<file path="src/rtl/vga_box_renderer_pkg.sv">
// Shared VGA timing constants, pixel colour struct and box direction type
// used by the renderer and its motion sub-block.
package vga_pkg;

    localparam int H_ACTIVE_DEF = 800;
    localparam int V_ACTIVE_DEF = 600;
    localparam int H_TOTAL      = 1040;
    localparam int V_TOTAL      = 666;

    typedef struct packed {
        logic [7:0] r;
        logic [7:0] g;
        logic [7:0] b;
    } rgb_t;

    typedef enum logic {
        DIR_POS,
        DIR_NEG
    } dir_t;

endpackage

</file>
<file path="src/rtl/vga_box_renderer_if.sv">
// Pixel bus between the VGA timing controller and the box renderer.
// master = timing-controller / display side, slave = renderer.
interface vga_box_renderer_if;
    logic [10:0] nextX;
    logic [9:0]  nextY;
    logic        blank_n_in;
    logic        hSync_n_in;
    logic        vSync_n_in;
    logic        sync_n_in;
    logic        Freeze;
    logic [7:0]  red;
    logic [7:0]  green;
    logic [7:0]  blue;
    logic        blank_n;
    logic        sync_n;
    logic        hSync_n;
    logic        vSync_n;

    modport master (
        output nextX, nextY, blank_n_in, hSync_n_in, vSync_n_in, sync_n_in, Freeze,
        input  red, green, blue, blank_n, sync_n, hSync_n, vSync_n
    );

    modport slave (
        input  nextX, nextY, blank_n_in, hSync_n_in, vSync_n_in, sync_n_in, Freeze,
        output red, green, blue, blank_n, sync_n, hSync_n, vSync_n
    );
endinterface

</file>
<file path="src/rtl/vga_box_renderer_box_motion.sv">
// Box position state: detects the vSync falling edge (once per frame, inside
// vertical blank) and steps the box, bouncing off the active-area edges.
module box_motion
    import vga_pkg::*;
#(
    parameter int H_ACTIVE = H_ACTIVE_DEF,
    parameter int V_ACTIVE = V_ACTIVE_DEF,
    parameter int BOX_W    = 64,
    parameter int BOX_H    = 48,
    parameter int SPEED    = 4,
    parameter int INIT_X   = 100,
    parameter int INIT_Y   = 50
) (
    input  logic        Clock,
    input  logic        Reset,
    input  logic        vsync_n_i,
    input  logic        freeze_i,
    output logic [11:0] box_x_o,
    output logic [11:0] box_y_o
);

    localparam logic [11:0] X_MAX   = 12'(H_ACTIVE - BOX_W);
    localparam logic [11:0] Y_MAX   = 12'(V_ACTIVE - BOX_H);
    localparam logic [11:0] SPEED_V = 12'(SPEED);

    logic        vs_prev_q;
    logic [11:0] box_x_q, box_x_d;
    logic [11:0] box_y_q, box_y_d;
    dir_t        dir_x_q, dir_x_d;
    dir_t        dir_y_q, dir_y_d;
    logic        tick;

    assign tick = ~vsync_n_i & vs_prev_q;

    // Next position/direction: both axes step together on an unfrozen tick.
    always_comb begin
        box_x_d = box_x_q;
        box_y_d = box_y_q;
        dir_x_d = dir_x_q;
        dir_y_d = dir_y_q;
        if (tick && !freeze_i) begin
            if (dir_x_q == DIR_POS) begin
                if (box_x_q + SPEED_V >= X_MAX) begin
                    box_x_d = X_MAX;
                    dir_x_d = DIR_NEG;
                end else begin
                    box_x_d = box_x_q + SPEED_V;
                end
            end else begin
                if (box_x_q <= SPEED_V) begin
                    box_x_d = '0;
                    dir_x_d = DIR_POS;
                end else begin
                    box_x_d = box_x_q - SPEED_V;
                end
            end
            if (dir_y_q == DIR_POS) begin
                if (box_y_q + SPEED_V >= Y_MAX) begin
                    box_y_d = Y_MAX;
                    dir_y_d = DIR_NEG;
                end else begin
                    box_y_d = box_y_q + SPEED_V;
                end
            end else begin
                if (box_y_q <= SPEED_V) begin
                    box_y_d = '0;
                    dir_y_d = DIR_POS;
                end else begin
                    box_y_d = box_y_q - SPEED_V;
                end
            end
        end
    end

    // Position, direction and previous-vSync registers.
    always_ff @(posedge Clock or posedge Reset) begin
        if (Reset) begin
            vs_prev_q <= 1'b1;
            box_x_q   <= 12'(INIT_X);
            box_y_q   <= 12'(INIT_Y);
            dir_x_q   <= DIR_POS;
            dir_y_q   <= DIR_POS;
        end else begin
            vs_prev_q <= vsync_n_i;
            box_x_q   <= box_x_d;
            box_y_q   <= box_y_d;
            dir_x_q   <= dir_x_d;
            dir_y_q   <= dir_y_d;
        end
    end

    assign box_x_o = box_x_q;
    assign box_y_o = box_y_q;

endmodule

</file>
<file path="src/rtl/vga_box_renderer.sv">
// Two-stage pixel pipeline drawing a bouncing solid box over a background.
// Optional feature macro: VGA_BOX_CHECKER_EN (32x32 checkerboard background).
module vga_box_renderer
    import vga_pkg::*;
#(
    parameter int          H_ACTIVE = H_ACTIVE_DEF,
    parameter int          V_ACTIVE = V_ACTIVE_DEF,
    parameter int          BOX_W    = 64,
    parameter int          BOX_H    = 48,
    parameter int          SPEED    = 4,
    parameter int          INIT_X   = 100,
    parameter int          INIT_Y   = 50,
    parameter logic [23:0] BOX_RGB  = 24'hFF0000,
    parameter logic [23:0] BG_RGB   = 24'h000040
) (
    input  logic               Clock,
    input  logic               Reset,
    vga_box_renderer_if.slave  bus
);

    localparam logic [11:0] BOX_W_V = 12'(BOX_W);
    localparam logic [11:0] BOX_H_V = 12'(BOX_H);

    logic [11:0] box_x, box_y;
    logic [11:0] px, py;
    logic        in_box_d, in_box_q;
    logic        blank_s1_q, hs_s1_q, vs_s1_q, sy_s1_q;
    rgb_t        rgb_d, rgb_q;
    rgb_t        bg;
    logic        blank_q, hs_q, vs_q, sy_q;

    box_motion #(
        .H_ACTIVE (H_ACTIVE),
        .V_ACTIVE (V_ACTIVE),
        .BOX_W    (BOX_W),
        .BOX_H    (BOX_H),
        .SPEED    (SPEED),
        .INIT_X   (INIT_X),
        .INIT_Y   (INIT_Y)
    ) u_motion (
        .Clock     (Clock),
        .Reset     (Reset),
        .vsync_n_i (bus.vSync_n_in),
        .freeze_i  (bus.Freeze),
        .box_x_o   (box_x),
        .box_y_o   (box_y)
    );

    assign px = {1'b0, bus.nextX};
    assign py = {2'b00, bus.nextY};

    // Stage-1 hit test against the current box rectangle.
    always_comb begin
        in_box_d = (px >= box_x) && (px < box_x + BOX_W_V) &&
                   (py >= box_y) && (py < box_y + BOX_H_V);
    end

`ifdef VGA_BOX_CHECKER_EN
    logic chk_s1_q;

    // Checker square select captured alongside the hit test.
    always_ff @(posedge Clock or posedge Reset) begin
        if (Reset) chk_s1_q <= 1'b0;
        else       chk_s1_q <= bus.nextX[5] ^ bus.nextY[5];
    end

    assign bg = chk_s1_q ? ~BG_RGB : BG_RGB;
`else
    assign bg = BG_RGB;
`endif

    // Stage-2 colour: blanking wins, then box, then background.
    always_comb begin
        rgb_d = '0;
        if (blank_s1_q) rgb_d = in_box_q ? rgb_t'(BOX_RGB) : bg;
    end

    // Stage 1: hit flag and strobes.
    always_ff @(posedge Clock or posedge Reset) begin
        if (Reset) begin
            in_box_q   <= 1'b0;
            blank_s1_q <= 1'b0;
            hs_s1_q    <= 1'b1;
            vs_s1_q    <= 1'b1;
            sy_s1_q    <= 1'b1;
        end else begin
            in_box_q   <= in_box_d;
            blank_s1_q <= bus.blank_n_in;
            hs_s1_q    <= bus.hSync_n_in;
            vs_s1_q    <= bus.vSync_n_in;
            sy_s1_q    <= bus.sync_n_in;
        end
    end

    // Stage 2: colour and strobes aligned with it.
    always_ff @(posedge Clock or posedge Reset) begin
        if (Reset) begin
            rgb_q   <= '0;
            blank_q <= 1'b0;
            hs_q    <= 1'b1;
            vs_q    <= 1'b1;
            sy_q    <= 1'b1;
        end else begin
            rgb_q   <= rgb_d;
            blank_q <= blank_s1_q;
            hs_q    <= hs_s1_q;
            vs_q    <= vs_s1_q;
            sy_q    <= sy_s1_q;
        end
    end

    assign bus.red     = rgb_q.r;
    assign bus.green   = rgb_q.g;
    assign bus.blue    = rgb_q.b;
    assign bus.blank_n = blank_q;
    assign bus.hSync_n = hs_q;
    assign bus.vSync_n = vs_q;
    assign bus.sync_n  = sy_q;

endmodule

</file>
<file path="src/flat_wrapper.sv">
// flat-port wrapper written by rule: the top's interface ports become plain ports
module vga_box_renderer_flat import vga_pkg::*;
#(
    parameter int          H_ACTIVE = H_ACTIVE_DEF,
    parameter int          V_ACTIVE = V_ACTIVE_DEF,
    parameter int          BOX_W    = 64,
    parameter int          BOX_H    = 48,
    parameter int          SPEED    = 4,
    parameter int          INIT_X   = 100,
    parameter int          INIT_Y   = 50,
    parameter logic [23:0] BOX_RGB  = 24'hFF0000,
    parameter logic [23:0] BG_RGB   = 24'h000040
)
  (Clock, Reset, bus_nextX, bus_nextY, bus_blank_n_in, bus_hSync_n_in, bus_vSync_n_in, bus_sync_n_in, bus_Freeze, bus_red, bus_green, bus_blue, bus_blank_n, bus_sync_n, bus_hSync_n, bus_vSync_n);
  vga_box_renderer_if bus_i ();
  input  logic Clock;
  input  logic Reset;
  input wire logic [$bits(bus_i.nextX)-1:0] bus_nextX;
  input wire logic [$bits(bus_i.nextY)-1:0] bus_nextY;
  input wire logic [$bits(bus_i.blank_n_in)-1:0] bus_blank_n_in;
  input wire logic [$bits(bus_i.hSync_n_in)-1:0] bus_hSync_n_in;
  input wire logic [$bits(bus_i.vSync_n_in)-1:0] bus_vSync_n_in;
  input wire logic [$bits(bus_i.sync_n_in)-1:0] bus_sync_n_in;
  input wire logic [$bits(bus_i.Freeze)-1:0] bus_Freeze;
  output wire logic [$bits(bus_i.red)-1:0] bus_red;
  output wire logic [$bits(bus_i.green)-1:0] bus_green;
  output wire logic [$bits(bus_i.blue)-1:0] bus_blue;
  output wire logic [$bits(bus_i.blank_n)-1:0] bus_blank_n;
  output wire logic [$bits(bus_i.sync_n)-1:0] bus_sync_n;
  output wire logic [$bits(bus_i.hSync_n)-1:0] bus_hSync_n;
  output wire logic [$bits(bus_i.vSync_n)-1:0] bus_vSync_n;
  assign bus_i.nextX = bus_nextX;
  assign bus_i.nextY = bus_nextY;
  assign bus_i.blank_n_in = bus_blank_n_in;
  assign bus_i.hSync_n_in = bus_hSync_n_in;
  assign bus_i.vSync_n_in = bus_vSync_n_in;
  assign bus_i.sync_n_in = bus_sync_n_in;
  assign bus_i.Freeze = bus_Freeze;
  assign bus_red = bus_i.red;
  assign bus_green = bus_i.green;
  assign bus_blue = bus_i.blue;
  assign bus_blank_n = bus_i.blank_n;
  assign bus_sync_n = bus_i.sync_n;
  assign bus_hSync_n = bus_i.hSync_n;
  assign bus_vSync_n = bus_i.vSync_n;
  vga_box_renderer #(.H_ACTIVE(H_ACTIVE), .V_ACTIVE(V_ACTIVE), .BOX_W(BOX_W), .BOX_H(BOX_H), .SPEED(SPEED), .INIT_X(INIT_X), .INIT_Y(INIT_Y), .BOX_RGB(BOX_RGB), .BG_RGB(BG_RGB)) u_core (.Clock(Clock), .Reset(Reset), .bus(bus_i));
endmodule
</file>
<file path="config.mk">
export PLATFORM = ihp-sg13g2
export DESIGN_NAME = vga_box_renderer_flat
export DESIGN_NICKNAME = d
export VERILOG_FILES = /design/src/rtl/vga_box_renderer_pkg.sv /design/src/rtl/vga_box_renderer_if.sv /design/src/rtl/vga_box_renderer_box_motion.sv /design/src/rtl/vga_box_renderer.sv /design/src/flat_wrapper.sv
export SDC_FILE = /design/constraint.sdc
export NUM_CORES = 1
export LEC_CHECK = 0
export ABC_AREA = 1
export BUFFER_PORTS_ARGS = -buffer_cell sg13g2_buf_1
export CAP_MARGIN = 20
export CORE_MARGIN = 35
export CORE_UTILIZATION = 40
export CTS_CLUSTER_DIAMETER = 80
export CTS_CLUSTER_SIZE = 7
export DETAILED_ROUTE_END_ITERATION = 8
export PLACE_DENSITY = 0.63
export SLEW_MARGIN = 20
export SYNTH_ARGS = -nofsm -noshare
export SYNTH_HDL_FRONTEND = slang
export SYNTH_HIERARCHICAL = 1
export SYNTH_SLANG_ARGS = --single-unit
</file>
<file path="constraint.sdc">
create_clock -name Clock -period 2.31 [get_ports Clock]
set_clock_uncertainty 0.05 [all_clocks]
set_input_delay 0 -clock Clock [delete_from_list [all_inputs] [get_ports Clock]]
set_output_delay 0 -clock Clock [all_outputs]
set_load 0.005 [all_outputs]
</file>
<file path="ihp-sg13g2_excerpts/config.mk">
# Some lines of ihp-sg13g2/config.mk
# The design's config.mk overrides what is set with ?=.
export DONT_USE_CELLS += \
sg13g2_lgcp_1 \
sg13g2_sighold \
sg13g2_slgcp_1 \
sg13g2_dfrbp_2
export IO_PLACER_V ?= Metal2
export IO_PLACER_H ?= Metal3
export CORE_MARGIN ?= 17.5
export PLACE_DENSITY ?= 0.65
export MIN_ROUTING_LAYER    ?= Metal2
export MAX_ROUTING_LAYER    ?= Metal5
</file>
<file path="ihp-sg13g2_excerpts/tech.lef">
# Some lines of ihp-sg13g2/lef/sg13g2_tech.lef
LAYER Metal2
  TYPE ROUTING ;
  DIRECTION VERTICAL ;
  PITCH 0.48 ;
  WIDTH 0.20 ;
END Metal2
LAYER Metal3
  TYPE ROUTING ;
  DIRECTION HORIZONTAL ;
  PITCH 0.42 ;
  WIDTH 0.20 ;
END Metal3
LAYER Metal4
  TYPE ROUTING ;
  DIRECTION VERTICAL ;
  PITCH 0.48 ;
  WIDTH 0.20 ;
END Metal4
LAYER Metal5
  TYPE ROUTING ;
  DIRECTION HORIZONTAL ;
  PITCH 0.42 ;
  WIDTH 0.20 ;
END Metal5
# Some lines of ihp-sg13g2/lef/sg13g2_stdcell.lef
SITE CoreSite
  CLASS CORE ;
  SIZE 0.48 BY 3.78 ;
END CoreSite
</file>
<file path="ihp-sg13g2_excerpts/setRC.tcl">
# Some lines of ihp-sg13g2/setRC.tcl
# Resistance in kohm and capacitance in pF, per um of wire. Final timing uses extracted values instead.
set_layer_rc -layer Metal2 -resistance 2.53519E-03 -capacitance 1.69121E-04
set_layer_rc -layer Metal3 -resistance 1.54329E-03 -capacitance 1.82832E-04
set_layer_rc -layer Metal4 -resistance 6.31424E-04 -capacitance 1.66454E-04
set_layer_rc -layer Metal5 -resistance 6.84051E-04 -capacitance 8.57431E-05
set_wire_rc -signal -resistance 2.07259E-03 -capacitance 1.73072E-04
set_wire_rc -clock -resistance 2.48603E-03 -capacitance 1.44812E-04
</file>
<file path="ihp-sg13g2_excerpts/cells.lib">
/* Excerpt of the cell library that the flow read, with its values unchanged. Cells: for some kinds
   of gate, the type with the most instances after synthesis of the first run. Some cells of the
   worst setup path after layout of the first run are included. Delay tables are given for some arcs
   of that path. Other cells, attributes and tables are omitted. */
/* ihp-sg13g2/lib/sg13g2_stdcell_typ_1p20V_25C.lib */
library (sg13g2_stdcell_typ_1p20V_25C) {
  delay_model : table_lookup;
  capacitive_load_unit (1,pf);
  leakage_power_unit : "1pW";
  time_unit : "1ns";
  voltage_unit : "1V";
  input_threshold_pct_fall : 50;
  input_threshold_pct_rise : 50;
  nom_temperature : 25;
  nom_voltage : 1.2;
  output_threshold_pct_fall : 50;
  output_threshold_pct_rise : 50;
  slew_lower_threshold_pct_fall : 20;
  slew_lower_threshold_pct_rise : 20;
  slew_upper_threshold_pct_fall : 80;
  slew_upper_threshold_pct_rise : 80;
  operating_conditions (sg13g2_stdcell_typ_1p20V_25C) {
    process : 1;
    temperature : 25;
    voltage : 1.2;
  }
  lu_table_template (TIMING_DELAY_7x7ds1) {
    variable_1 : input_net_transition;
    variable_2 : total_output_net_capacitance;
  }
  cell (sg13g2_dlygate4sd3_1) {
    area : 16.3296;
    pin (X) {
      direction : "output";
      function : "A";
      timing () {
        related_pin : "A";
        timing_sense : positive_unate;
        timing_type : combinational;
        cell_fall (TIMING_DELAY_7x7ds1) {
          index_1 ("0.0186, 0.0966, 0.174, 0.3294, 0.6408, 1.263, 2.5074");
          index_2 ("0.001, 0.0234, 0.039, 0.0648, 0.108, 0.18, 0.3");
          values ( \
            "0.35893, 0.437052, 0.476526, 0.536837, 0.634141, 0.794506, 1.061", \
            "0.402075, 0.480173, 0.51913, 0.579847, 0.677245, 0.837373, 1.10383", \
            "0.438218, 0.516379, 0.555918, 0.616099, 0.71346, 0.873871, 1.14025", \
            "0.499116, 0.577275, 0.61644, 0.677031, 0.774362, 0.93469, 1.20117", \
            "0.593103, 0.671387, 0.710501, 0.770994, 0.868489, 1.02876, 1.29527", \
            "0.727564, 0.805561, 0.84478, 0.905353, 1.00285, 1.16316, 1.42966", \
            "0.90967, 0.988401, 1.02775, 1.08858, 1.18601, 1.34632, 1.61288" \
          );
        }
      }
    }
    pin (A) {
      direction : "input";
      capacitance : 0.00150175;
    }
  }
  cell (sg13g2_inv_1) {
    area : 5.4432;
    cell_leakage_power : 63.0032;
    pin (Y) {
      direction : "output";
      function : "!(A)";
    }
    pin (A) {
      direction : "input";
      capacitance : 0.00286745;
    }
  }
  cell (sg13g2_nand2_1) {
    area : 7.2576;
    cell_leakage_power : 81.2456;
    pin (Y) {
      direction : "output";
      function : "!(A*B)";
    }
    pin (A) {
      direction : "input";
      capacitance : 0.00288593;
    }
    pin (B) {
      direction : "input";
      capacitance : 0.00297812;
    }
  }
  cell (sg13g2_nor2_1) {
    area : 7.2576;
    cell_leakage_power : 82.9235;
    pin (Y) {
      direction : "output";
      function : "!(A+B)";
      timing () {
        related_pin : "A";
        timing_sense : negative_unate;
        timing_type : combinational;
        cell_rise (TIMING_DELAY_7x7ds1) {
          index_1 ("0.0186, 0.0966, 0.174, 0.3294, 0.6408, 1.263, 2.5074");
          index_2 ("0.001, 0.0234, 0.039, 0.0648, 0.108, 0.18, 0.3");
          values ( \
            "0.0419479, 0.172917, 0.262696, 0.410879, 0.65908, 1.07259, 1.76256", \
            "0.0656106, 0.20404, 0.294121, 0.442904, 0.691418, 1.10509, 1.79543", \
            "0.078468, 0.231196, 0.322426, 0.471306, 0.720053, 1.13415, 1.82326", \
            "0.0942048, 0.278964, 0.376611, 0.528871, 0.778382, 1.19248, 1.88214", \
            "0.113173, 0.354733, 0.468592, 0.635964, 0.89528, 1.31255, 2.0027", \
            "0.138483, 0.462657, 0.607311, 0.806095, 1.09842, 1.54006, 2.23976", \
            "0.171975, 0.607649, 0.801928, 1.06065, 1.41535, 1.92632, 2.68189" \
          );
        }
      }
    }
    pin (A) {
      direction : "input";
      capacitance : 0.00304068;
    }
    pin (B) {
      direction : "input";
      capacitance : 0.00291906;
    }
  }
}
</file>
# Yosys cells after proc, flatten, opt, wreduce, memory -nomap -nowiden

Cells that the tools add are included.

Logic and storage cells: 51
Register bits: 59
Output and inout bits: 28

Reduce and logical (&&, ||, !) cells: 5
Bitwise operators: 2
Add/sub/neg operators: 6
$lt $le $gt $ge: 8
Mux-type cells: 14

Operators with widths:

| operator                                                                | count |
|---|---|
| 12-bit two-way mux                                                      | 6 |
| 24-bit two-way mux                                                      | 2 |
| 12-bit by 3-bit adder with 12-bit output, second input constant         | 2 |
| 12-bit by 10-bit >= comparator with 1-bit output, second input constant | 2 |
| 12-bit by 3-bit <= comparator with 1-bit output, second input constant  | 2 |
| 12-bit by 3-bit subtractor with 12-bit output, second input constant    | 2 |
| 12-bit by 6-bit adder with 12-bit output, second input constant         | 1 |
| 12-bit by 7-bit adder with 12-bit output, second input constant         | 1 |
| 10-bit by 12-bit >= comparator with 1-bit output                        | 1 |
| 11-bit by 12-bit >= comparator with 1-bit output                        | 1 |
| 10-bit by 12-bit less-than comparator with 1-bit output                 | 1 |
| 11-bit by 12-bit less-than comparator with 1-bit output                 | 1 |
| 1-bit two-way mux                                                       | 6 |
| 1-bit logical AND                                                       | 4 |
| 1-bit bitwise AND                                                       | 1 |
| 1-bit logical NOT                                                       | 1 |
| 1-bit inverter                                                          | 1 |

# Depth between registers and ports, before layout

Gate-level depths: netlist of the first run.

Depth after elaboration: 5
Mapped depth: 14
Gate-level depth less buffers: 14

# By module

Netlist of the first run, hierarchy kept.

By module, submodules not included:

| module           | cells each | instances | seq. area each (µm²) | area an instance (µm²) |
|---|---|---|---|---|
| box_motion       | 235        | 1         | 1175.7               | 3015.2 |
| vga_box_renderer | 200        | 1         | 538.9                | 2053.6 |

# Worst setup path after synthesis of the first run

OpenSTA, ideal clock, no wires.

Path type: flip-flop to flip-flop
Start: register u_core.u_motion.box_y_q[2], in the netlist u_core/u_motion/box_y_o[2]
End: register u_core.u_motion.box_y_q[2], in the netlist u_core/u_motion/box_y_o[2]
Arrival time: 1.170 ns
Stages on the path, launching flop included: 11
Setup slack: 0.974 ns
Period minus slack after synthesis: 1.336 ns
Library setup time: 0.117 ns
Data required time: 2.143 ns
Cells stage by stage: dfrbpq_1 > nand2_2 > nor3_2 > nand3_1 > a21oi_1 > nand3_1 > a21oi_2 > nand3_1 > nand2_1 > nand2_1 > nand2_1

Cells in the longest elaborated chain, start to end: 4

RTL lines:

| item                                             | line                                                                 | RTL |
|---|---|---|
| from (decl)                                      | vga_box_renderer_box_motion.sv:28                                    | `logic [11:0] box_y_q, box_y_d;` |
| from (signal assigned)                           | vga_box_renderer_box_motion.sv:80                                    | `box_y_q <= 12'(INIT_Y);` |
| from (signal assigned)                           | vga_box_renderer_box_motion.sv:86                                    | `box_y_q <= box_y_d;` |
| 12-bit by 3-bit adder with 12-bit output         | vga_box_renderer_box_motion.sv:58, vga_box_renderer_box_motion.sv:62 |  |
| 12-bit by 10-bit >= comparator with 1-bit output | vga_box_renderer_box_motion.sv:58                                    | `if (box_y_q + SPEED_V >= Y_MAX) begin` |
| 12-bit two-way mux                               | vga_box_renderer_box_motion.sv:58                                    |  |
| 12-bit two-way mux *                             | vga_box_renderer_box_motion.sv:57                                    | `if (dir_y_q == DIR_POS) begin` |

Every way passes the cells marked *; elsewhere a longest branch is shown, timed or not.
A chain may end at the register's enable or synchronous reset.

# Worst setup path in the final report of the first run

Start: input bus_vSync_n_in
End: register u_core.u_motion.box_x_q[6], in the netlist u_core/u_motion/box_x_o[6]

Cells in the longest elaborated chain, start to end: 3

RTL lines:

| item                 | line                              | RTL |
|---|---|---|
| from (decl)          | flat_wrapper.sv:22                | `input wire logic [$bits(bus_i.vSync_n_in)-1:0] bus_vSync_n_in;` |
| 1-bit inverter       | vga_box_renderer_box_motion.sv:33 | `assign tick = ~vsync_n_i & vs_prev_q;` |
| 1-bit bitwise AND    | vga_box_renderer_box_motion.sv:33 |  |
| 1-bit logical AND    | vga_box_renderer_box_motion.sv:41 | `if (tick && !freeze_i) begin` |
| to (signal assigned) | vga_box_renderer_box_motion.sv:79 | `box_x_q <= 12'(INIT_X);` |
| to (signal assigned) | vga_box_renderer_box_motion.sv:85 | `box_x_q <= box_x_d;` |
| to (decl)            | vga_box_renderer_box_motion.sv:27 | `logic [11:0] box_x_q, box_x_d;` |

Every way passes these cells.

# Cells and area after synthesis of the first run, for the excerpt's cell types

Cells by type:

| library cell     | count | area of all instances (µm²) |
|---|---|---|
| inv_1            | 75    | 408.2 |
| nand2_1          | 74    | 537.1 |
| nor2_1           | 41    | 297.6 |
| other types (25) | 245   | 3825.9 |
| all cells        | 435   | 5068.8 |

# Slew, load and delay along the final worst setup path of the first run

Loads are pin plus wire capacitance. Wire resistance can move a delay away from a plain table lookup.

Path type: input port to flip-flop
Arrival at the input port: 0.0000 ns

Arc by arc:

| library cell  | timing arc | edge in and out | input wire delay (ns) | input slew (ns) | load capacitance (pF) | arc delay (ns) | arrival at the output (ns) |
|---|---|---|---|---|---|---|---|
| dlygate4sd3_1 | A to X     | fall to fall    | 0.0001                | 0.0001          | 0.0026                | 0.3544         | 0.3545 |
| buf_1         | A to X     | fall to fall    | 0.0000                | 0.0360          | 0.0149                | 0.0942         | 0.4487 |
| nor3_1        | B to Y     | fall to rise    | 0.0002                | 0.0545          | 0.0456                | 0.4770         | 0.9259 |
| inv_1         | A to Y     | rise to fall    | 0.0007                | 0.5850          | 0.0384                | 0.3350         | 1.2616 |
| buf_1         | A to X     | fall to fall    | 0.0004                | 0.2427          | 0.0348                | 0.2026         | 1.4646 |
| nor2_1        | A to Y     | fall to rise    | 0.0005                | 0.1148          | 0.0143                | 0.1529         | 1.6180 |
| inv_1         | A to Y     | rise to fall    | 0.0000                | 0.1505          | 0.0106                | 0.0877         | 1.7058 |
| o21ai_1       | B1 to Y    | fall to rise    | 0.0001                | 0.0630          | 0.0060                | 0.0597         | 1.7656 |
| nand3_1       | C to Y     | rise to fall    | 0.0001                | 0.0960          | 0.0042                | 0.1031         | 1.8688 |
| o21ai_1       | B1 to Y    | fall to rise    | 0.0000                | 0.0747          | 0.0030                | 0.0515         | 1.9203 |

Arrival time: 1.9204 ns
Data required time: 2.3531 ns
Setup slack: 0.4327 ns

==> impl_metrics.py, run 1 <==
metrics = {
    "placement": {
        "hpwl_um": 8662,
        "port_buffers": 40,
        "place_congestion": 0.5316,
    },
    "setup_path": {
        "crit_family": "buffers and inverters",
        "max_stage_delay_ps": 480,
        "cp_data_required_time_ps": 2350,
        "worst-path-buf-inv": 5,
        "crit_path_cell_trace": "dlygate4sd3_1, buf_1, nor3_1, inv_1, buf_1, nor2_1, inv_1, o21ai_1, nand3_1, o21ai_1",
        "r2r_setup_slack_ps": 500,
        "path_depth": 10,
        "critPathCaptureType": "flop",
        "path_class": "in2reg",
        "r2r-start": "u_core/u_motion/vs_prev_q",
        "worstReg2RegEnd": "u_core/u_motion/box_x_o[6]",
        "reg2regPathDepth": 8,
        "crit_arrival_ps": 1920,
        "start_kind": "primary input",
        "cp_max_fo": 8,
        "cp_slowest_cell": "nor3_1",
    },
    "cts": {
        "cts-resized-gates": 0,
        "clkLatencyLatePin_ps": 220,
        "cts_buffers": 9,
        "cts_max_level": 3,
        "cts_tree": "built",
        "root_buffer": "buf_4",
        "cts_sinks": 35,
        "postCtsSetupBuffers": 0,
        "hold_buffers": 5,
        "clk_path_buf_depth": 2,
        "path_clk_slew_ps": 40,
    },
    "logic_synthesis": {
        "postSynthCellCount": 435,
        "synth.ff_latch_count": 35,
        "ys_warn_count": 5,
        "synth.most_common_cell": "inv_1",
        "synth_common_cells": "inv_1 (75), nand2_1 (74), nor2_1 (41)",
        "synth_top_cell_by_area": "dfrbpq_1",
        "synth_cell_types": 28,
        "synth.area.top_cells": "dfrbpq_1 (34%), nand2_1 (11%), inv_1 (8.1%)",
        "ys_seq_area_frac": 0.3383,
        "synth_area_um2": 5069,
        "synthFlopType": "dfrbpq_1",
        "yosysTopAreaCellShare": 0.3383,
        "avgSynthCellArea_um2": 11.65,
    },
    "power": {
        "vdd_drop_max_v": 0.005544,
        "leakage_nw": 437.2,
        "p_total_mw": 2.348,
        "power_density_nw_per_um2": 419.6,
    },
    "sta": {
        "tightest_slew_ps": 585.0,
        "max_freq_ghz": 0.5327,
        "setup_viol": 0,
        "finalCritPeriodShare": 0.8127,
        "setup_tns_ps": 0,
        "finalHoldViolCount": 0,
        "slew_headroom": 0.7667,
        "drv_fanout": 0,
        "rsz0062_at_grt": "no",
        "drv_slew": 0,
        "min_period_ps": 1877,
    },
    "global_routing": {
        "grt_pass1_wl_um": 17140,
        "metal3_usage": 0.07474,
        "antenna_found_initial": 0,
        "use_metal4": 0,
        "grt_max_degree": 9,
        "metal2_usage": 0.1033,
        "grt.overflow.total": 0,
        "grt.total_usage": 0.04382,
        "grt_pass1_vias": 2786,
        "grt.busiest_layer": "Metal2",
    },
    "worst_hold_path": {
        "worstHoldStart": "bus_nextY[9]",
        "hold_path.class": "in2reg",
        "holdPathEnd": "u_core/in_box_q",
        "hold_depth": 4,
    },
    "flow_run": {
        "drv_cap": 0,
    },
    "finish": {
        "nets": 519,
        "utilization": 0.4545,
        "drive_above_1_share": 0.06680,
        "area_delta_synth_final_pct": 10.38,
        "num_antenna_cells": 0,
    },
    "drt": {
        "dr.pass1.iters": 4,
        "drt-vias-per-instance": 5.567,
        "dr.first_iter.drc_count": 102,
        "drt-total-wl_um": 10610,
        "num_vias": 2750,
        "route.detailed.drc": 0,
        "wl_per_cell_um": 21.48,
        "antenna_left": 0,
    },
    "floorplan": {
        "taps": 0,
        "die_x_um": 182.6,
        "num_rows": 29,
        "dieArea_um2": 33330,
        "die_h_um": 182.6,
        "core-area_um2": 12310,
        "initial_core_util": 0.4117,
        "top_level_ports": 56,
    },
    "run_status": {
        "outcome": "complete, no violations",
    },
}
## worst max-delay path by stage
stage                                from                          to  slack [ps]
3_3_place_gp    u_core/u_motion/vs_prev_q  u_core/u_motion/box_x_o[6]         460
5_1_grt                    bus_vSync_n_in  u_core/u_motion/box_x_o[6]         250
3_5_place_dp    u_core/u_motion/vs_prev_q  u_core/u_motion/box_x_o[6]         550
4_1_cts                    bus_vSync_n_in  u_core/u_motion/box_x_o[6]         480
6_report                   bus_vSync_n_in  u_core/u_motion/box_x_o[6]         430
2_1_floorplan  u_core/u_motion/box_y_o[2]  u_core/u_motion/box_y_o[2]         970
## power breakdown
part / internal, mW / switching, mW / total (mW)
logic: 0.365 / 0.560 / 0.925
clock network: 0.149 / 0.157 / 0.307
registers: 0.993 / 0.124 / 1.12
total: 1.51 / 0.841 / 2.35
## worst min-delay path, cell delays in order
cell and delay, ps:
buf_1 90, o21ai_1 90, a21oi_2 60, nor3_2 50
## flip-flops by register name, indices dropped and copies added, names as in the netlist
name	count
u_core/u_motion/dir_x_q	1
u_core/bus.blue	1
u_core/bus.hSync_n	1
u_core/in_box_q	1
u_core/u_motion/dir_y_q	1
u_core/vs_s1_q	1
u_core/u_motion/box_x_o	10
u_core/hs_s1_q	1
u_core/u_motion/box_y_o	11
u_core/bus.sync_n	1
u_core/blank_s1_q	1
u_core/bus.blank_n	1
u_core/sy_s1_q	1
u_core/bus.red	1
u_core/bus.vSync_n	1
u_core/u_motion/vs_prev_q	1
## kinds of logic after synthesis
logic type | synth area share
AO/OA/AOI/OAI | 0.1524
other | 0.002864
buffers and inverters | 0.1292
AND/OR/NAND/NOR | 0.3057
flip-flops | 0.3383
XOR/XNOR | 0.07159
## metrics by stage
stage               worst slack (ps)  instances  hold WS (ps)  area [um^2]
floorplan                      973.7        451        -17.77         5186
global placement               457.6        475         35.94         5356
detailed placement             546.7        475         43.56         5356
CTS                            475.8        494         31.06         5596
global route                   253.0        494         42.10         5596
finish                         432.7        494         33.59         5596
## cells in the final DEF, fill, tap and decap left out, drive strengths merged, types with 11 or more instances in the layout
cell type	n
buf	62
nor2	48
a22oi	18
o21ai	25
nor3	11
inv	84
dfrbpq	35
nand3	19
nand2	79
tielo	18
a21oi	34
xnor2	22
## final cells by class
type                    instances  area [um^2]
tie cells                      18        130.6
flip-flops and latches         35         1715
fillers                       782         6717
repair buffers                 58        466.3
clock inverters                 5        27.22
inverters                      79        440.9
multi-input cells             290         2685
clock buffers                   9        130.6
## metal layers
layer | share of wire | vias to the layer above | wire length [um]
Metal5 | 0 | - | 0
Metal1 | - | 1487 | -
Metal3 | 0.47 | 38 | 5019
Metal2 | 0.50 | 1225 | 5353
Metal4 | 0.022 | 0 | 236
(Power assumes the default switching activity.)
==> run 2: changes to the inputs <==
PLACE_DENSITY = 0.65   (was 0.63)
clock period = 1.6 ns   (was 2.31 ns; I/O delays follow)
==> impl_metrics.py, run 2 (same netlist as run 1, synthesis figures left out) <==
metrics = {
    "global_routing": {
        "grt_pass1_vias": 2790,
        "antenna_found_initial": 0,
        "grt_max_degree": 9,
        "grt.overflow.total": 0,
        "grt_pass1_wl_um": 16860,
        "grt.total_usage": 0.04322,
    },
    "sta": {
        "max_freq_ghz": 0.6666,
        "slew_headroom": 0.8976,
        "finalCritPeriodShare": 0.9376,
        "finalHoldViolCount": 0,
        "setup_tns_ps": 0,
        "drv_fanout": 0,
        "setup_viol": 0,
        "tightest_slew_ps": 256.8,
        "drv_slew": 0,
        "min_period_ps": 1500,
    },
    "drt": {
        "wl_metal2_um": 5019,
        "wl_metal4_um": 430,
        "antenna_left": 0,
        "dr.pass1.iters": 4,
        "dr.first_iter.drc_count": 87,
        "metal3RoutedLength_um": 5181,
        "drt-total-wl_um": 10640,
        "num_vias": 2814,
        "wl_per_cell_um": 21.12,
        "route.detailed.drc": 0,
        "drt-vias-per-instance": 5.583,
    },
    "placement": {
        "place_congestion": 0.5399,
        "port_buffers": 40,
        "hpwl_um": 8765,
        "placed_area_um2": 5429,
    },
    "setup_path": {
        "cp_data_required_time_ps": 1660,
        "critPathCaptureType": "flop",
        "cp_max_fo": 7,
        "path_class": "reg2reg",
        "start_kind": "flop",
        "crit_arrival_ps": 1560,
    },
    "finish": {
        "multi_input_area_um2": 2691,
        "largest_reg_flops": 11,
        "drive_above_1_share": 0.07540,
        "final_cell_mix": "inv_1 (80), nand2_1 (74), buf_1 (62)",
        "fillers": 769,
        "num_antenna_cells": 0,
        "fin_area_um2": 5677,
        "mostFrequentLayoutCell": "inv_1",
        "seq_area_um2": 1718,
        "nets": 529,
        "area_delta_synth_final_pct": 11.99,
    },
    "cts": {
        "clkLatencyLatePin_ps": 230,
        "cts_max_level": 3,
        "cts_buffers": 9,
        "cts_tree": "built",
        "path_clk_slew_ps": 50,
        "clk_path_buf_depth": 2,
        "root_buffer": "buf_4",
        "cts_sinks": 35,
    },
    "floorplan": {
        "die_h_um": 182.6,
        "initial_core_util": 0.4117,
        "taps": 0,
        "die_x_um": 182.6,
        "num_rows": 29,
        "dieArea_um2": 33330,
        "core-area_um2": 12310,
        "top_level_ports": 56,
    },
    "worst_hold_path": {
        "hold_path.class": "in2async",
    },
    "power": {
        "p_total_mw": 3.412,
        "leakage_nw": 433.3,
        "vdd_drop_max_v": 0.01052,
        "power_density_nw_per_um2": 601.0,
    },
    "run_status": {
        "outcome": "complete, no violations",
    },
    "flow_run": {
        "drv_cap": 0,
    },
}
[run 2: cell types whose count changed in the layout (fill, tap and decap cells not counted)]
cell / change
buf_4: +1
a21oi_2: +1
buf_1: +9
dfrbpq_2: +2
buf_2: +1
a21oi_1: -1
dfrbpq_1: -2
dlygate4sd3_1: -1
[run 2: metal layers]
metal	vias up	GRT usage	share of wire
Metal5	-	0	0.00094
Metal2	1238	0.09862	0.47
Metal1	1503	-	-
Metal3	71	0.07629	0.49
Metal4	2	0	0.040
[run 2: what timing repair did]
| item | in CTS | in global routing |
|---|---|---|
| endpoints found under the setup margin | 0 | 4 |
| hold buffers | 4 | 0 |
| hold endpoints to repair | 5 | 0 |
| resized for setup | 0 | 4 |
| setup buffers | 0 | 1 |
[run 2: worst max-delay path, cell delays in order, from the launching register on]
cell,delay (ps)
dfrbpq_2,230
nand2_2,90
nor3_2,130
nand3_1,130
buf_4,110
nor2_2,60
nand2_1,70
nand2_1,60
nand2_2,70
nand2b_2,130
nor3_2,100
nand3_1,120
nand2_1,50
[run 2: final timing paths]
check                      cells after the start                         end  slack (ps)                  startpoint
hold reg to reg                                0           u_core/bus.sync_n         150              u_core/sy_s1_q
setup reg to reg                              12  u_core/u_motion/box_y_o[6]         100  u_core/u_motion/box_y_o[2]
setup / recovery                              12  u_core/u_motion/box_y_o[6]         100  u_core/u_motion/box_y_o[2]
max in group asynchronous                      3           u_core/blank_s1_q        1210                       Reset
min in group Clock                             4             u_core/in_box_q          40                bus_nextY[8]
hold / removal                                 2          u_core/bus.hSync_n          30                       Reset
[run 2: stage by stage]
stage | setup WS (ps) | util | instances | hold WS (ps)
floorplan | 263.7 | - | 451 | -17.77
global placement | 161.5 | 0.4409 | 485 | 35.45
detailed placement | 102.6 | 0.4409 | 485 | 40.48
CTS | 84.05 | 0.4590 | 503 | 14.28
global route | -3.872 | 0.4611 | 504 | 10.44
finish | 99.90 | 0.4611 | 504 | 25.46
[run 2: report_power, final]
group / internal (mW) / switching [mW]
Combinational: 0.544 / 0.819
Clock: 0.215 / 0.213
Sequential: 1.44 / 0.183
Total: 2.20 / 1.21
[run 2: cell type report]
type	instances	share of cell area
inverter	79	0.07766
clock buffer	9	0.02301
timing repair buffer	68	0.09492
tie	18	0.02301
multi-input combinational	290	0.4740
sequential	35	0.3027
clock inverter	5	0.004794
==> run 3: changes to the inputs <==
ABC_AREA = unset   (was 1)
CAP_MARGIN = unset   (was 20)
CELL_PAD_IN_SITES_DETAIL_PLACEMENT = 1   (was unset)
CELL_PAD_IN_SITES_GLOBAL_PLACEMENT = 2   (was unset)
CORE_UTILIZATION = 32   (was 40)
PLACE_DENSITY = 0.82   (was 0.65)
==> impl_metrics.py, run 3 <==
metrics = {
    "global_routing": {
        "grt.total_usage": 0.04631,
        "grt_pass1_wl_um": 21890,
        "grt_pass1_vias": 3426,
        "grt_max_degree": 9,
        "antenna_found_initial": 0,
        "grt.overflow.total": 0,
    },
    "finish": {
        "nets": 560,
        "final_cell_mix": "buf_1 (86), o21ai_1 (50), a21oi_1 (42)",
        "area_delta_synth_final_pct": 12.57,
        "utilization": 0.3787,
        "drive_above_1_share": 0.04299,
        "seq_area_um2": 1715,
        "fillers": 1274,
        "largest_reg_flops": 11,
        "multi_input_area_um2": 3284,
        "mostFrequentLayoutCell": "buf_1",
        "num_antenna_cells": 0,
    },
    "drt": {
        "route.detailed.drc": 0,
        "num_vias": 3264,
        "drt-vias-per-instance": 6.101,
        "drt-total-wl_um": 14030,
        "antenna_left": 0,
        "dr.first_iter.drc_count": 161,
        "wl_per_cell_um": 26.23,
        "dr.pass1.iters": 4,
    },
    "floorplan": {
        "die_x_um": 201.1,
        "taps": 0,
        "initial_core_util": 0.3364,
        "num_rows": 33,
        "dieArea_um2": 40440,
        "core-area_um2": 16350,
        "die_h_um": 201.1,
        "top_level_ports": 56,
    },
    "power": {
        "power_density_nw_per_um2": 667.2,
        "combPwrFrac": 0.467,
        "p_seq_frac": 0.425,
        "clockPowerShare": 0.108,
        "leakage_nw": 600.5,
        "swShare": 0.3897,
        "p_int_mw": 2.520,
        "vdd_drop_max_v": 0.005579,
        "power.switching_mw": 1.610,
    },
    "setup_path": {
        "critPathCaptureType": "flop",
        "path_class": "reg2reg",
        "crit_arrival_ps": 1520,
        "crit_path_cell_trace": "nand3b_1, buf_1, nor4_2, or2_1, a221oi_1, buf_2, or2_1, a22oi_1",
        "cp_max_fo": 8,
        "cpMostUsedCell": "or2_1",
        "cp_slowest_cell": "dfrbpq_1",
        "r2r_setup_slack_ps": 120,
        "max_stage_delay_ps": 250,
        "start_kind": "flop",
        "cp_data_required_time_ps": 1640,
    },
    "sta": {
        "setup_viol": 0,
        "min_period_ps": 1478,
        "drv_fanout": 0,
        "setup_tns_ps": 0,
        "max_freq_ghz": 0.6765,
        "slew_headroom": 0.8856,
        "drv_slew": 0,
        "rsz0062_at_grt": "yes",
        "finalCritPeriodShare": 0.9238,
        "finalHoldViolCount": 0,
        "tightest_slew_ps": 286.8,
    },
    "logic_synthesis": {
        "synth.ff_latch_count": 35,
        "ys_warn_count": 5,
        "synth.area.top_cells": "dfrbpq_1 (31%), o21ai_1 (8.2%), a21oi_1 (6.9%)",
        "synthFlopType": "dfrbpq_1",
        "synth.most_common_cell": "o21ai_1",
        "synth_cell_types": 34,
        "synth_area_um2": 5499,
        "yosysTopAreaCellShare": 0.3118,
        "postSynthCellCount": 449,
        "synth_common_cells": "o21ai_1 (50), a21oi_1 (42), nor2_1 (39)",
        "avgSynthCellArea_um2": 12.25,
        "ys_seq_area_frac": 0.3118,
        "synth_top_cell_by_area": "dfrbpq_1",
    },
    "cts": {
        "clk_path_buf_depth": 2,
        "cts_sinks": 35,
        "clkLatencyLatePin_ps": 230,
        "cts_buffers": 9,
        "cts_tree": "built",
        "root_buffer": "buf_4",
        "cts_max_level": 3,
        "path_clk_slew_ps": 50,
        "cts-resized-gates": 0,
    },
    "flow_run": {
        "drv_cap": 0,
    },
    "run_status": {
        "outcome": "complete, no violations",
    },
    "placement": {
        "place_congestion": 0.5293,
        "port_buffers": 40,
        "hpwl_um": 11560,
    },
    "worst_hold_path": {
        "hold_path.class": "in2async",
    },
}
-- run 3: cell count changes after synthesis, sizes merged, moves of 14 or more --
| cell | previous run | this run |
|---|---|---|
| nand2 | 79 | 26 |
| inv | 79 | 34 |
| o21ai | 25 | 50 |
| nand2b | 9 | 27 |
| xnor2 | 22 | 5 |
| nor2b | 9 | 23 |
-- run 3: area by class of cell --
class / instances / share of cell area
clock buffers: 9 / 0.02110
clock inverters: 5 / 0.004396
inverters: 34 / 0.03019
multi-input cells: 341 / 0.5305
flip-flops and latches: 35 / 0.2770
tie cells: 18 / 0.02110
repair buffers: 93 / 0.1158
-- run 3: worst max-delay path, delay by kind of cell (launching register included) --
kind,cells,cell delay (ps)
and+or+nand+nor,4,650
buffers and inverters,2,300
DFF,1,250
AOI/OAI and AO/OA,2,110
-- run 3: repair_timing --
| item | CTS | global route |
|---|---|---|
| endpoints found under the hold margin | 5 | 0 |
| endpoints found under the setup margin | 0 | 6 |
| setup buffers | 0 | 3 |
| hold buffers | 4 | 0 |
-- run 3: worst paths after layout --
check | from | endpoint | cells after the start
min | Reset | u_core/blank_s1_q | 2
max in group asynchronous | Reset | u_core/u_motion/box_y_o[2] | 3
min in group Clock | bus_Freeze | u_core/u_motion/box_x_o[7] | 3
min reg2reg | u_core/vs_s1_q | u_core/bus.vSync_n | 0
max | u_core/u_motion/box_x_o[2] | u_core/u_motion/box_x_o[6] | 8
max reg2reg | u_core/u_motion/box_x_o[2] | u_core/u_motion/box_x_o[6] | 8
-- run 3: logic make-up (layout without fill, tap and decap cells) --
logic type | Yosys count | in the layout | share of synthesized area
and+or+nand+nor | 210 | 210 | 0.3494
AOI/OAI and AO/OA | 121 | 121 | 0.2193
buffers and inverters | 71 | 141 | 0.08843
DFF | 35 | 35 | 0.3118
xor gates and xnor gates | 7 | 7 | 0.01848
muxes | 3 | 3 | 0.009898
other | 2 | 18 | 0.002640
-- run 3: layer usage --
metal | share of wire | wire [um] | global-route usage | vias to the layer above
Metal5 | 0.000071 | 1 | 0 | -
Metal3 | 0.44 | 6208 | 0.07457 | 51
Metal4 | 0.022 | 312 | 0 | 2
Metal1 | - | - | - | 1723
Metal2 | 0.54 | 7509 | 0.1148 | 1488
-- run 3: metrics by stage --
stage	power (mW)	area [um^2]	instances	worst slack (ps)	hold WS, ps
6_report	4.131	6191	535	121.9	47.76
5_1_grt	4.445	6191	535	-2.249	44.22
4_1_cts	4.124	6165	532	79.50	35.56
3_5_place_dp	3.663	5942	514	99.36	35.89
3_3_place_gp	3.590	5942	514	161.0	35.97
2_1_floorplan	3.093	5616	465	169.2	-17.77
-- run 3: power by group through the flow --
stage	clock [mW]	sequential, mW	combinational [mW]
CTS	0.460	1.76	1.90
global placement	0	1.76	1.83
floorplan	0	1.75	1.34
finish	0.446	1.76	1.93
global route	0.498	1.79	2.16
detailed placement	0	1.77	1.89
